## src/rtl/pwm_pkg.sv

```systemverilog
// Shared types and helpers for the PWM configuration path (update controller and timebase).
package pwm_pkg;

  localparam int PWM_CNT_WIDTH = 32;

  typedef enum logic [1:0] {
    IDLE    = 2'd0,
    RUN     = 2'd1,
    PENDING = 2'd2
  } pwm_upd_state_t;

  typedef struct packed {
    logic                     enable;
    logic [PWM_CNT_WIDTH-1:0] period;
    logic [PWM_CNT_WIDTH-1:0] duty;
  } pwm_cfg_t;

  // Period actually run by the timebase: 0 selects the default, 1 is widened to 2.
  function automatic logic [PWM_CNT_WIDTH-1:0] eff_period(
    input logic [PWM_CNT_WIDTH-1:0] period,
    input logic [PWM_CNT_WIDTH-1:0] dflt
  );
    if (period == '0) return dflt;
    else if (period == PWM_CNT_WIDTH'(1)) return PWM_CNT_WIDTH'(2);
    else return period;
  endfunction

endpackage

```

## src/rtl/pwm_update_ctrl.sv

```systemverilog
// Shadowed PWM configuration sequencer: commits enable/period/duty atomically at a period end.
// Optional forced-commit timeout when PWM_UPD_TIMEOUT_EN is defined (adds port update_timeout).
module pwm_update_ctrl
  import pwm_pkg::*;
#(
  parameter int CNT_WIDTH             = PWM_CNT_WIDTH,
  parameter int DEFAULT_PERIOD_CYCLES = 5000,
  parameter int TIMEOUT_CYCLES        = 1_000_000
) (
  input  logic                 clk,
  input  logic                 rst_n,
  // cfg handshake: a transfer happens on a posedge where cfg_valid && cfg_ready.
  input  logic                 cfg_valid,
  output logic                 cfg_ready,
  input  logic                 cfg_enable,
  input  logic [CNT_WIDTH-1:0] cfg_period,
  input  logic [CNT_WIDTH-1:0] cfg_duty,
  input  logic                 tb_period_end,
  output logic                 tb_enable,
  output logic [CNT_WIDTH-1:0] tb_period_cycles,
  output logic [CNT_WIDTH-1:0] duty_cycles,
  output logic                 update_pending,
  output logic                 update_done,
`ifdef PWM_UPD_TIMEOUT_EN
  output logic                 update_timeout,
`endif
  output logic [1:0]           dbg_state
);

  pwm_upd_state_t       state_q, state_d;
  pwm_cfg_t             shadow_q, shadow_d;
  pwm_cfg_t             cfg_in, commit_src;
  logic                 tb_enable_q, tb_enable_d;
  logic [CNT_WIDTH-1:0] period_q, period_d;
  logic [CNT_WIDTH-1:0] duty_q, duty_d;
  logic                 done_q, done_d;
  logic [CNT_WIDTH-1:0] p_eff;
  logic                 commit;
  logic                 xfer;
`ifdef PWM_UPD_TIMEOUT_EN
  logic [CNT_WIDTH-1:0] tmo_cnt_q, tmo_cnt_d;
  logic                 tmo_q, tmo_d;
`endif

  assign cfg_ready = (state_q != PENDING);
  assign xfer      = cfg_valid && cfg_ready;
  assign cfg_in    = '{enable: cfg_enable, period: cfg_period, duty: cfg_duty};

  always_comb begin
    state_d     = state_q;
    shadow_d    = shadow_q;
    tb_enable_d = tb_enable_q;
    period_d    = period_q;
    duty_d      = duty_q;
    done_d      = 1'b0;
    commit      = 1'b0;
    commit_src  = cfg_in;
    p_eff       = '0;
`ifdef PWM_UPD_TIMEOUT_EN
    tmo_cnt_d   = tmo_cnt_q;
    tmo_d       = 1'b0;
`endif
    case (state_q)
      IDLE: begin
        if (xfer) commit = 1'b1;
      end
      RUN: begin
        if (xfer) begin
          if (tb_period_end) begin
            commit = 1'b1;
          end else begin
            shadow_d = cfg_in;
            state_d  = PENDING;
`ifdef PWM_UPD_TIMEOUT_EN
            tmo_cnt_d = '0;
`endif
          end
        end
      end
      PENDING: begin
        commit_src = shadow_q;
        if (tb_period_end) begin
          commit = 1'b1;
`ifdef PWM_UPD_TIMEOUT_EN
        end else if (tmo_cnt_q == CNT_WIDTH'(TIMEOUT_CYCLES - 1)) begin
          commit = 1'b1;
          tmo_d  = 1'b1;
        end else begin
          tmo_cnt_d = tmo_cnt_q + 1'b1;
`endif
        end
      end
      default: state_d = IDLE;
    endcase

    // Every commit path lands here so the three outputs always move together.
    if (commit) begin
      p_eff       = eff_period(commit_src.period, CNT_WIDTH'(DEFAULT_PERIOD_CYCLES));
      tb_enable_d = commit_src.enable;
      period_d    = commit_src.period;
      duty_d      = (commit_src.duty > p_eff) ? p_eff : commit_src.duty;
      done_d      = 1'b1;
      state_d     = commit_src.enable ? RUN : IDLE;
    end
  end

  always_ff @(posedge clk or negedge rst_n) begin
    if (!rst_n) begin
      state_q     <= IDLE;
      shadow_q    <= '0;
      tb_enable_q <= 1'b0;
      period_q    <= '0;
      duty_q      <= '0;
      done_q      <= 1'b0;
`ifdef PWM_UPD_TIMEOUT_EN
      tmo_cnt_q   <= '0;
      tmo_q       <= 1'b0;
`endif
    end else begin
      state_q     <= state_d;
      shadow_q    <= shadow_d;
      tb_enable_q <= tb_enable_d;
      period_q    <= period_d;
      duty_q      <= duty_d;
      done_q      <= done_d;
`ifdef PWM_UPD_TIMEOUT_EN
      tmo_cnt_q   <= tmo_cnt_d;
      tmo_q       <= tmo_d;
`endif
    end
  end

  assign tb_enable        = tb_enable_q;
  assign tb_period_cycles = period_q;
  assign duty_cycles      = duty_q;
  assign update_pending   = (state_q == PENDING);
  assign update_done      = done_q;
  assign dbg_state        = state_q;
`ifdef PWM_UPD_TIMEOUT_EN
  assign update_timeout   = tmo_q;
`endif

endmodule

```

## config.mk

```make
export PLATFORM = ihp-sg13g2
export DESIGN_NAME = pwm_update_ctrl
export DESIGN_NICKNAME = d
export VERILOG_FILES = /design/src/rtl/pwm_pkg.sv /design/src/rtl/pwm_update_ctrl.sv
export SDC_FILE = /design/constraint.sdc
export NUM_CORES = 1
export LEC_CHECK = 0
export BUFFER_PORTS_ARGS = -buffer_cell sg13g2_buf_4
export CAP_MARGIN = 20
export CELL_PAD_IN_SITES_DETAIL_PLACEMENT = 1
export CELL_PAD_IN_SITES_GLOBAL_PLACEMENT = 1
export CORE_ASPECT_RATIO = 0.8
export CORE_MARGIN = 24
export CORE_UTILIZATION = 50
export DETAILED_ROUTE_END_ITERATION = 8
export PLACE_DENSITY_LB_ADDON = 0.1
export SYNTH_ARGS = -nofsm -noshare
export SYNTH_HDL_FRONTEND = slang
export SYNTH_SLANG_ARGS = --single-unit
export TNS_END_PERCENT = 50
```

## constraint.sdc

```tcl
create_clock -name clk -period 5.7 [get_ports clk]
set_input_delay 0.57 -clock clk [delete_from_list [all_inputs] [get_ports clk]]
set_output_delay 0.57 -clock clk [all_outputs]
set_load 0.02 [all_outputs]
```

[Yosys cells after proc, flatten, opt, wreduce, memory -nomap -nowiden]
Index checks and enable logic that the tools add are counted.
Word-level totals
  register bits: 133
  input bits: 69
  output and inout port bits: 70
  word-level logic and storage cells: 38
Operators by class
  order comparisons: 1
  eq/ne operators: 7
  multiplexer cells: 15
  bitwise operators: 1
  reductions and logical operators: 6
Operator list (number)
  2-to-1 mux 32 bit: 4
  2-to-1 mux 65 bit: 1
  equality test 32 x 1 -> 1 bit, second input constant: 1
  > comparator 32 bit: 1
  logical NOT 32 bit: 1
  2-to-1 mux 2 bit: 3
  inequality test 3 bit, second input constant: 2
  AND reduction 3 bit: 2
  2-to-1 mux 1 bit: 5
  case mux 2 bit (2 select lines): 1
  case mux 1 bit (3 select lines): 1
  equality test 2 x 1 -> 1 bit, second input constant: 1
  equality test 2 bit, second input constant: 1
  logical NOT 2 bit: 1
  inequality test 2 x 1 -> 1 bit, second input constant: 1
  inequality test 2 bit, second input constant: 1
  OR reduction 2 bit: 1
  logical AND 1 bit: 1
  inverter 1 bit: 1

[Depth between registers and ports, before layout]
Gate-level depths: netlist of the first run.
  depth in word-level cells: 8
  mapped depth: 17
  gate-level depth less buffers: 11

[Worst setup path after synthesis of the first run]
No wires, ideal clock.
  path type: in2reg
  start point: in cfg_period[26]
  end point: reg duty_q[26] (netlist: duty_cycles[26])
  library setup time: 122 ps
  arrival time: 2369 ps
  data required time: 5578 ps
  setup slack: 3209 ps
  stages on the path: 13
  path buffers: 3
  cells stage by stage: nor4_1 nand4_1 a221oi_1 and3_1 buf_8 mux2_1 a221oi_1 o21ai_1 a221oi_1 buf_8 buf_16 mux2_1 mux2_1
On the way
  cells in the longest elaborated chain, start to end: 7
  elaborated cells between the ends (all ways): 8
  those cells by class: order compare: 1; eq/ne: 1; mux: 5; reduce/logical: 1
RTL lines
  from (decl): line pwm_update_ctrl.sv:16  | input logic [CNT_WIDTH-1:0] cfg_period,
  2-to-1 mux 65 bit (*): line pwm_update_ctrl.sv:63  | case (state_q)
  equality test 32 x 1 -> 1 bit: line pwm_pkg.sv:24  | else if (period == PWM_CNT_WIDTH'(1)) return PWM_CNT_WIDTH'(2);
  2-to-1 mux 32 bit: line pwm_pkg.sv:24
  2-to-1 mux 32 bit (*): line pwm_pkg.sv:23  | if (period == '0) return dflt;
  2-to-1 mux 32 bit (*): line pwm_update_ctrl.sv:97  | if (commit) begin
  > comparator 32 bit: line pwm_update_ctrl.sv:101  | duty_d = (commit_src.duty > p_eff) ? p_eff : commit_src.duty;
  2-to-1 mux 32 bit (*): line pwm_update_ctrl.sv:101
  to (signal assigned): line pwm_update_ctrl.sv:124  | duty_q <= duty_d;
  to (decl): line pwm_update_ctrl.sv:35  | logic [CNT_WIDTH-1:0] duty_q, duty_d;
Mark *: on every way between the ends. The rest lies on a longest branch, timed or not. The select of a mux whose other input is x is not followed.
A chain may end at the register's enable or synchronous reset.

[Final worst setup path of the first run]
  start point: reg state_q[0] (netlist: dbg_state[0])
  end point: reg duty_q[22] (netlist: duty_cycles[22])
On the way
  cells in the longest elaborated chain, start to end: 8
  elaborated cells between the ends (all ways): 16
  those cells by class: order compare: 1; eq/ne: 4; mux: 8; reduce/logical: 3
RTL lines
  from (decl): line pwm_update_ctrl.sv:30  | pwm_upd_state_t state_q, state_d;
  from (signal assigned): line pwm_update_ctrl.sv:120  | state_q <= state_d;
  equality test 2 bit: line pwm_update_ctrl.sv:63
  2-to-1 mux 65 bit: line pwm_update_ctrl.sv:63
  equality test 32 x 1 -> 1 bit: line pwm_pkg.sv:24
  2-to-1 mux 32 bit: line pwm_pkg.sv:24
  2-to-1 mux 32 bit: line pwm_pkg.sv:23
  2-to-1 mux 32 bit: line pwm_update_ctrl.sv:97
  > comparator 32 bit: line pwm_update_ctrl.sv:101
  2-to-1 mux 32 bit: line pwm_update_ctrl.sv:101
Several ways; a longest one is shown, not always the timed one. The select of a mux whose other input is x is not followed.

==> flow_metrics.tcl, run 1 <==
set metrics [dict create \
    finalSetupViolations 0 \
    worstSetupPathType "flop to flop" \
    r2r_start "dbg_state[0]$_DFFE_PN0P_" \
    finalMaxSlewViolations 0 \
    num_rows 39 \
    die_h_um 198.9 \
    dr_total_vias 6861 \
    power_density_nw_per_um2 229.4 \
    fmax_mhz 267.3 \
    tapCellCount 0 \
    tns_ns 0 \
    synth_seq_cells 133 \
    grt_use_total_pct 10.35 \
    cap_violations 0 \
    power_leakage_nw 669.3 \
    yosysSeqAreaShare_pct 45.78 \
    setup_ws_ns 1.959 \
    crit_fanout 8 \
    tightest_slew_ns 0.3939 \
    start_kind "flop" \
    cts_tree "done" \
    reg2reg_depth 20 \
    crit_required_ns 5.95 \
    path_clk_slew_ns 0.02 \
    crit_start "dbg_state[0]$_DFFE_PN0P_" \
    crit_end "duty_cycles[22]$_DFFE_PN0P_" \
    run_status "finished with violations" \
    first_global_vias 7531 \
    cts_resized 0 \
    hpwl_um 28620 \
    yosys.area.top_type "dfrbpq_1" \
    io_pins 139 \
    die_area_um2 47060 \
    h-tree-depth 5 \
    antenna_found_initial 0 \
    synthesis.nets 873 \
    finalCritPeriodShare_pct 65.63 \
    synth_top_area_share_pct 45.78 \
    hold_violations 0 \
    syn_avg_cell_area_um2 17.70 \
    critPathCaptureType "flop" \
    port_buffers 138 \
    worstPathArrival_ns 3.99 \
    dieWidth_um 236.6 \
    wl_um 36590 \
    postCtsHoldBufs 0 \
    cts.sinks 133 \
    ant_nets 0 \
    dr_wl_metal3_um 16380 \
    grt_pass1_wl_um 55660 \
    grt_max_degree 17 \
    via_per_inst 6.681 \
    violations "fanout limit" \
    area_growth_pct 24.89 \
    drive_above_1_share_pct 18.60 \
    ir_drop_mv 3.519 \
    maxSlewHeadroom_pct 84.29 \
    cts_buffers 49 \
    metal2_length_um 19190 \
    wl_per_cell_um 35.63 \
    synthTopCellsByArea "dfrbpq_1, mux2_1, o21ai_1" \
    drc_errors 0 \
    hp-class "flop to flop" \
    pre_cts_ws_ns 1.903 \
    place_congestion 0.5365 \
    drt_iter0_drc 403 \
    root_buffer "buf_8" \
    drv_fanout 1 \
    synth_common_cells "mux2_1, dfrbpq_1, o21ai_1" \
    nets 1093 \
    synth_cells 804 \
    gr-total-overflow 0 \
    rsz0062_at_grt "no" \
    post-cts-setup-buffers 0 \
    synth_ff_type "dfrbpq_1" \
    fin_util_pct 64.08 \
    worstHoldStart "duty_cycles[4]$_DFFE_PN0P_" \
    n_antenna_cell 0 \
    regArea_um2 6516 \
    first_pass_iters 5 \
    fin_skew_ns 0.01526 \
    fin_crit_ns 3.741 \
    fillers 1659 \
    start_util_pct 51.31 \
    placeableCoreArea_um2 27740 \
    ctsLongestPathBuffers 3 \
    ys_warn_count 1 \
    r2r-end "duty_cycles[22]$_DFFE_PN0P_" \
    dp.cells 973 \
    yosysMostFrequentCell "mux2_1" \
    clk_latency_ns 0.38 \
    dr_wl_metal4_um 1009 \
    synth.distinct_cells 33 \
    layout.cells.non_filler 1027 \
    multi_input_area_um2 6886 \
    rrSetupSlack_ns 1.96 \
    synth.cell_area_um2 14230 \
]
[flip-flops by register name, indices dropped and copies added (netlist names)]
signal and cells:
update_done 1, shadow_q 65, duty_cycles 32, tb_enable 1, tb_period_cycles 32, dbg_state 2
[placed cells by master (no fill, tap or decap)]
cell type and instances:
mux2_1 146, buf_4 138, dfrbpq_1 133, o21ai_1 96, buf_1 80, nand2_1 75, inv_1 49, buf_8 33
nor2_1 28, nand2b_1 23, nor4_1 23, a21oi_1 22, a221oi_1 19, xor2_1 19, nor2b_1 17, and2_1 16
buf_16 16, xnor2_1 15, nand3b_1 11, and3_1 11, nor3_1 10, nand4_1 10, nand3_1 9, a22oi_1 9
and4_1 5, a21o_1 4, or2_1 4, or3_1 2, nand2b_2 1, inv_8 1, nor4_2 1, nand2_2 1
[cell families (layout without fill, tap and decap cells)]
family	Yosys count	count (layout)	share of synthesized area, %
buffers and inverters	94	317	5.839
DFF	133	133	45.78
AOI/OAI and AO/OA	150	150	10.50
and+or+nand+nor	247	247	15.80
muxes	146	146	18.61
xor gates and xnor gates	34	34	3.468
[worst min path at each step]
stage / slack, ns / cells after the start / endpoint
after detailed placement: 0.28 / 2 / duty_cycles[21]$_DFFE_PN0P_
after global placement: 0.28 / 2 / shadow_q[32]$_DFFE_PN0P_
after floorplan: 0.26 / 2 / shadow_q[32]$_DFFE_PN0P_
after global routing: 0.31 / 2 / duty_cycles[19]$_DFFE_PN0P_
final: 0.29 / 2 / duty_cycles[4]$_DFFE_PN0P_
after CTS: 0.29 / 2 / duty_cycles[5]$_DFFE_PN0P_
[metrics by stage]
| stage | area (µm²) | power, mW | hold WS, ns |
|---|---|---|---|
| final | 17770 | 4.077 | 0.2853 |
| after global routing | 17770 | 4.250 | 0.3053 |
| after CTS | 17770 | 4.095 | 0.2912 |
| after detailed placement | 16240 | 2.893 | 0.2788 |
| after floorplan | 14230 | 2.467 | 0.2625 |
| after global placement | 16240 | 2.851 | 0.2766 |
[final cells by class]
| cell class | instances | area share [%] |
|---|---|---|
| timing repair buffer | 218 | 14.54 |
| clock buffer | 49 | 8.463 |
| sequential | 133 | 36.66 |
| clock inverter | 5 | 0.1531 |
| multi-input combinational | 577 | 38.74 |
| inverter | 45 | 1.450 |
[worst max-delay path: stages, from the launching register on]
cell and delay, ns:
dfrbpq_1 0.22, nand2b_2 0.17, inv_8 0.04, buf_1 0.22
buf_1 0.26, buf_1 0.23, buf_1 0.20, buf_1 0.19
buf_1 0.17, mux2_1 0.23, nor2_1 0.07, nor2_1 0.05
a221oi_1 0.12, o21ai_1 0.11, a221oi_1 0.25, buf_1 0.26
buf_1 0.22, buf_1 0.20, buf_1 0.19, and3_1 0.15
o21ai_1 0.06
[per-layer routing]
| metal | vias up | share of wire [%] | global-route usage (%) |
|---|---|---|---|
| Metal5 | - | 0.046 | 0 |
| Metal4 | 2 | 2.8 | 0.3354 |
| Metal3 | 158 | 45 | 16.69 |
| Metal2 | 3298 | 52 | 25.32 |
| Metal1 | 3403 | - | - |
[power breakdown]
group / internal, mW / switching, mW / total [mW]
clock: 0.833 / 0.350 / 1.18
combinational: 0.492 / 0.470 / 0.962
sequential: 1.73 / 0.198 / 1.93
total: 3.06 / 1.02 / 4.08
No activity file was read; power rests on OpenSTA's default activity.
==> run 2: changes to the inputs <==
ABC_AREA = 1   (was default)
CORE_UTILIZATION = 39   (was 50)
clock period = 3 ns   (was 5.7 ns; I/O delays follow)
==> run 2 against run 1 <==
Compared with the run above:
- the flow still finishes with violations (fanout limit)
- sequential power rose by 87%
- power rose by 87%
- area after synthesis fell by 4.7%
- critical path depth rose by 7
- highest routed layer is now Metal4
==> flow_metrics.tcl, run 2 <==
set metrics [dict create \
    synth_top_area_share_pct 48.02 \
    tightest_slew_ns 0.2918 \
    r2r-end "duty_cycles[8]$_DFFE_PN0P_" \
    fin_util_pct 51.21 \
    drc_errors 0 \
    crit_required_ns 3.25 \
    n_antenna_cell 0 \
    synth.cell_area_um2 13570 \
    root_buffer "buf_8" \
    grt_pass1_wl_um 52910 \
    area_growth_pct 27.80 \
    stdcell_area_um2 17340 \
    dr_total_vias 7071 \
    synth.distinct_cells 25 \
    grt_max_degree 17 \
    dieWidth_um 256.5 \
    cts.sinks 133 \
    ant_nets 0 \
    syn_avg_cell_area_um2 13.54 \
    cap_violations 0 \
    first_pass_iters 4 \
    die_h_um 214.8 \
    wl_per_cell_um 27.72 \
    postCtsHoldBufs 0 \
    finalCritPeriodShare_pct 89.27 \
    io_pins 139 \
    fin_skew_ns 0.007883 \
    hp-class "input port to flop" \
    regArea_um2 6517 \
    drive_above_1_share_pct 17.93 \
    grt_use_total_pct 8.383 \
    clk_latency_ns 0.37 \
    worstHoldStart "tb_period_end" \
    hold_path_end "dbg_state[1]$_DFFE_PN0P_" \
    antenna_found_initial 0 \
    rrSetupSlack_ns 0.32 \
    ctsLongestPathBuffers 3 \
    cts_tree "done" \
    yosys.area.top_type "dfrbpq_1" \
    final_cell_mix "nand2_1, buf_4, dfrbpq_1, inv_1, o21ai_1" \
    finalMaxSlewViolations 0 \
    yosysMostFrequentCell "nand2_1" \
    critPathCaptureType "flop" \
    drv_fanout 1 \
    num_rows 43 \
    maxSlewHeadroom_pct 88.36 \
    synth_seq_cells 133 \
    hold_violations 0 \
    synth_cells 1002 \
    cts_buffers 49 \
    placed_cell_area_um2 15720 \
    ys_warn_count 1 \
    power_density_nw_per_um2 439.3 \
    synth_common_cells "nand2_1, dfrbpq_1, o21ai_1" \
    hpwl_um 27670 \
    fmax_mhz 373.4 \
    reg2reg_depth 27 \
    multi_input_area_um2 5741 \
    r2r_start "dbg_state[1]$_DFFE_PN0P_" \
    wl_um 34780 \
    fin_crit_ns 2.678 \
    fillers 2410 \
    run_status "finished with violations" \
    largest_reg_flops 65 \
    power_leakage_nw 1027 \
    first_global_vias 7798 \
    worstPathArrival_ns 2.93 \
    path_clk_slew_ns 0.03 \
    place_congestion 0.5314 \
    crit_fanout 8 \
    via_per_inst 5.634 \
    worstSetupPathType "flop to flop" \
    tapCellCount 0 \
    die_area_um2 55110 \
    placeableCoreArea_um2 33860 \
    port_buffers 138 \
    h-tree-depth 5 \
    synthesis.nets 1071 \
    finalSetupViolations 0 \
    start_util_pct 40.07 \
    gr-total-overflow 0 \
    layout_commonest_cell "nand2_1" \
    whs_path_depth 2 \
    drt_iter0_drc 223 \
    synth_ff_type "dfrbpq_1" \
    largest_register "shadow_q" \
    start_kind "flop" \
    tns_ns 0 \
    synthTopCellsByArea "dfrbpq_1, nand2_1, o21ai_1" \
    rsz0062_at_grt "no" \
    ir_drop_mv 14.80 \
    yosysSeqAreaShare_pct 48.02 \
    nets 1321 \
    violations "fanout limit" \
]
-- run 2: area by class of cell --
type,count,share of cell area [%]
Clock buffer,49,8.674
Clock inverter,5,0.1570
Inverter,115,3.641
Multi-Input combinational cell,699,33.11
Sequential cell,133,37.59
Timing Repair Buffer,254,16.84
-- run 2: how the worst max path moves through the flow --
stage | start | endpoint
after floorplan | dbg_state[0]$_DFFE_PN0P_ | duty_cycles[30]$_DFFE_PN0P_
after global placement | dbg_state[0]$_DFFE_PN0P_ | duty_cycles[19]$_DFFE_PN0P_
after detailed placement | dbg_state[0]$_DFFE_PN0P_ | duty_cycles[9]$_DFFE_PN0P_
after CTS | dbg_state[0]$_DFFE_PN0P_ | duty_cycles[8]$_DFFE_PN0P_
after global routing | dbg_state[1]$_DFFE_PN0P_ | duty_cycles[25]$_DFFE_PN0P_
final | dbg_state[1]$_DFFE_PN0P_ | duty_cycles[8]$_DFFE_PN0P_
-- run 2: repair_timing --
| item | in CTS | in global routing |
|---|---|---|
| resized for setup | 0 | 16 |
| setup buffers | 0 | 3 |
| setup endpoints to repair | 0 | 31 |
-- run 2: worst max-delay path, cell delays in order (launching register included) --
cell and delay, ns:
dfrbpq_1 0.21, inv_1 0.07, nor2_2 0.09, buf_4 0.14
buf_1 0.12, nand2b_1 0.08, nand2_1 0.09, nand2_1 0.06
nor2_1 0.09, nand2_1 0.10, nor2_2 0.09, nand3_1 0.08
buf_1 0.16, nand3_1 0.11, nand2_1 0.09, nor3_1 0.10
nor2_1 0.07, nor2_1 0.09, nor2_2 0.04, nand2_1 0.04
nand2_2 0.05, nand2_2 0.06, nand2_2 0.07, buf_8 0.10
buf_2 0.12, nand2_1 0.05, nand3_1 0.11, nand2_1 0.06
-- run 2: cells by family after synthesis --
group / Yosys count / synth area share, %
AOI/OAI and AO/OA: 159 / 10.72
xor gates and xnor gates: 1 / 0.1070
buffers and inverters: 170 / 9.695
DFF: 133 / 48.02
and+or+nand+nor: 539 / 31.45
-- run 2: report_power, final --
| part | switching (mW) | total (mW) | internal (mW) |
|---|---|---|---|
| combinational | 0.982 | 1.76 | 0.778 |
| sequential | 0.257 | 3.60 | 3.35 |
| clock | 0.668 | 2.25 | 1.58 |
-- run 2: stage by stage --
step                      cells  worst slack [ns]  hold WS, ns  power (mW)
after floorplan            1002            0.8832       0.2657       4.575
after global placement     1198            0.2094       0.2751       5.335
after detailed placement   1198           0.07635       0.2810       5.374
after CTS                  1252           0.06500      0.07631       7.647
after global routing       1255           0.03267      0.06969       7.978
final                      1255            0.3219      0.09969       7.617
-- run 2: per-layer routing --
layer | wire [µm] | vias up | track usage [%]
Metal4 | 233 | 0 | 0
Metal5 | 0 | - | 0
Metal2 | 17730 | 3252 | 18.87
Metal3 | 16820 | 51 | 15.02
Metal1 | - | 3768 | -
==> run 3: changes to the inputs <==
CORE_UTILIZATION = 44   (was 39)
RECOVER_POWER = 100   (was default)
clock period = 3.05 ns   (was 3 ns; I/O delays follow)
==> run 3 against run 2 <==
Compared with the run above:
- the flow still finishes with violations (fanout limit)
- utilization rose by 5.3 points
- non-clock buffer count fell by 7
- clock power barely moved
- register-to-register slack improved by 0.02 ns
- critical path depth fell by 4
- cell area fell by 3.2%
- highest routed layer unchanged
==> flow_metrics.tcl, run 3 (synthesis gave the netlist of run 2 again) <==
set metrics [dict create \
    ctsLongestPathBuffers 3 \
    power_leakage_nw 786.9 \
    switchingPower_mw 1.874 \
    clk_latency_ns 0.37 \
    crit_family "simple AND/OR/NAND/NOR gates" \
    rrSetupSlack_ns 0.34 \
    finalCritPeriodShare_pct 88.77 \
    first_pass_iters 4 \
    ir_drop_mv 9.133 \
    stdcell_area_um2 16780 \
    cts.sinks 133 \
    cp_slowest_stage_delay_ns 0.24 \
    run_status "finished with violations" \
    largest_register "shadow_q" \
    maxSlewHeadroom_pct 88.66 \
    fin_skew_ns 0.005915 \
    worst-path-buf-inv 8 \
    ant_nets 0 \
    gr-total-overflow 0 \
    crit_fanout 8 \
    critPathCaptureType "flop" \
    rsz0062_at_grt "no" \
    comb_power_share_pct 21.2 \
    cts_tree "done" \
    fmax_mhz 369.3 \
    metal2_length_um 17570 \
    violations "fanout limit" \
    start_util_pct 45.71 \
    internal_power_mw 5.416 \
    fin_crit_ns 2.708 \
    timing.critical_path.mode_cell "nor2_1" \
    p_seq_share_pct 48.4 \
    grt_use_total_pct 9.322 \
    dr_wl_metal3_um 17080 \
    clkPwrFrac_pct 30.4 \
    wl_um 34980 \
    grt_pass1_wl_um 53980 \
    start_kind "flop" \
    n_antenna_cell 0 \
    layout_commonest_cell "nand2_1" \
    power_density_nw_per_um2 434.6 \
    via_per_inst 5.713 \
    hp-class "input port to flop" \
    first_global_vias 7987 \
    placed_cell_area_um2 15700 \
    nets 1314 \
    tightest_slew_ns 0.2844 \
    worstSetupPathType "flop to flop" \
    crit_chain "inv_4 > nand2_2 > buf_2 > buf_1 > buf_2 > nand2_1 > o21ai_1 > inv_1 > a22oi_1 > nand3_1 > nor2_1 > inv_1 > nor2_1 > nand4_1 > nor2_1 > nand4_1 > nor2_1 > nand2b_1 > buf_1 > buf_2 > nand3_1 > nand3_1 > nand2_1" \
    power.total_mw 7.291 \
    crit_required_ns 3.30 \
    drc_errors 0 \
    dr_wl_metal4_um 334 \
    drv_fanout 1 \
    crit_slowest_cell "dfrbpq_1" \
    tapCellCount 0 \
    die_area_um2 50100 \
    finalSetupViolations 0 \
    dr_total_vias 7130 \
    io_pins 139 \
    port_buffers 138 \
    worstPathArrival_ns 2.95 \
    die_h_um 205.1 \
    placeableCoreArea_um2 29680 \
    finalMaxSlewViolations 0 \
    place_congestion 0.5058 \
    drt_iter0_drc 264 \
    final_cell_mix "nand2_1, buf_1, dfrbpq_1, inv_1, o21ai_1" \
    area_growth_pct 23.66 \
    hold_violations 0 \
    swShare_pct 25.71 \
    dp.cells 1192 \
    hold_ws_ns 0.1137 \
    root_buffer "buf_8" \
    tns_ns 0 \
    hpwl_um 27880 \
    drive_above_1_share_pct 12.58 \
    cts_buffers 49 \
    antenna_found_initial 0 \
    layout.cells.non_filler 1248 \
    cap_violations 0 \
    largest_reg_flops 65 \
    h-tree-depth 5 \
    path_clk_slew_ns 0.02 \
    grt_max_degree 17 \
    wl_per_cell_um 28.03 \
    dieWidth_um 244.3 \
    num_rows 40 \
]
==> run 3: changes by cell type in the layout (fill, tap and decap cells not counted) <==
| cell | before | now |
|---|---|---|
| buf_4 | 140 | 72 |
| buf_1 | 97 | 155 |
| buf_2 | 15 | 19 |
| nor2_1 | 76 | 78 |
| nor2_2 | 6 | 4 |
| buf_8 | 35 | 34 |
| dfrbpq_1 | 132 | 133 |
| dfrbpq_2 | 1 | 0 |
==> run 3: through the flow <==
stage               setup slack, ns  utilization [%]
floorplan                    0.9332                -
global placement             0.3418            52.90
detailed placement           0.2266            52.90
CTS                          0.2073            58.06
global route                0.01463            56.52
finish                       0.3424            56.52
==> run 3: worst reg2reg max path, delay by kind of cell, from the launching register on <==
kind                   cells  stage delay, ns
and+or+nand+nor           13            1.18
buffers and inverters      8            0.94
DFF                        1            0.24
AOI/OAI and AO/OA          2            0.21
==> run 3: metal layers <==
layer | vias to the layer above | share of wire [%] | GRT usage (%)
Metal5 | - | 0 | 0
Metal4 | 0 | 0.95 | 0
Metal1 | 3740 | - | -
Metal3 | 49 | 49 | 16.76
Metal2 | 3341 | 50 | 20.87
==> run 3: power groups by stage <==
stage          Sequential (mW)  Combinational (mW)  Clock, mW
2_1_floorplan             3.66               0.840          0
3_3_place_gp              3.56                1.68          0
3_5_place_dp              3.56                1.73          0
4_1_cts                   3.56                1.75       2.23
5_1_grt                   3.58                1.73       2.32
6_report                  3.53                1.54       2.22
==> run 3: path summary, 6_finish.rpt <==
kind	cells past startpoint	end	from
worst max register to register	23	duty_cycles[29]$_DFFE_PN0P_	dbg_state[0]$_DFFE_PN0P_
worst min-delay path	2	dbg_state[1]$_DFFE_PN0P_	tb_period_end
worst min register to register	2	shadow_q[56]$_DFFE_PN0P_	shadow_q[56]$_DFFE_PN0P_
worst max-delay path	23	duty_cycles[29]$_DFFE_PN0P_	dbg_state[0]$_DFFE_PN0P_
min in group asynchronous	1	tb_period_cycles[5]$_DFFE_PN0P_	rst_n
max in group asynchronous	5	tb_period_cycles[28]$_DFFE_PN0P_	rst_n
==> run 3: area by class of cell <==
type	count	area (µm²)
fill	2114	12910
sequential	133	6516
multi-input combinational	699	5734
timing repair buffer	247	2366
clock buffer	49	1504
inverter	115	631.4
clock inverter	5	27.22
==> run 3: what timing repair did <==
item,CTS,global route
hold buffers,0,0
resized for setup,0,14
setup endpoints to repair,0,31
setup buffers,0,2
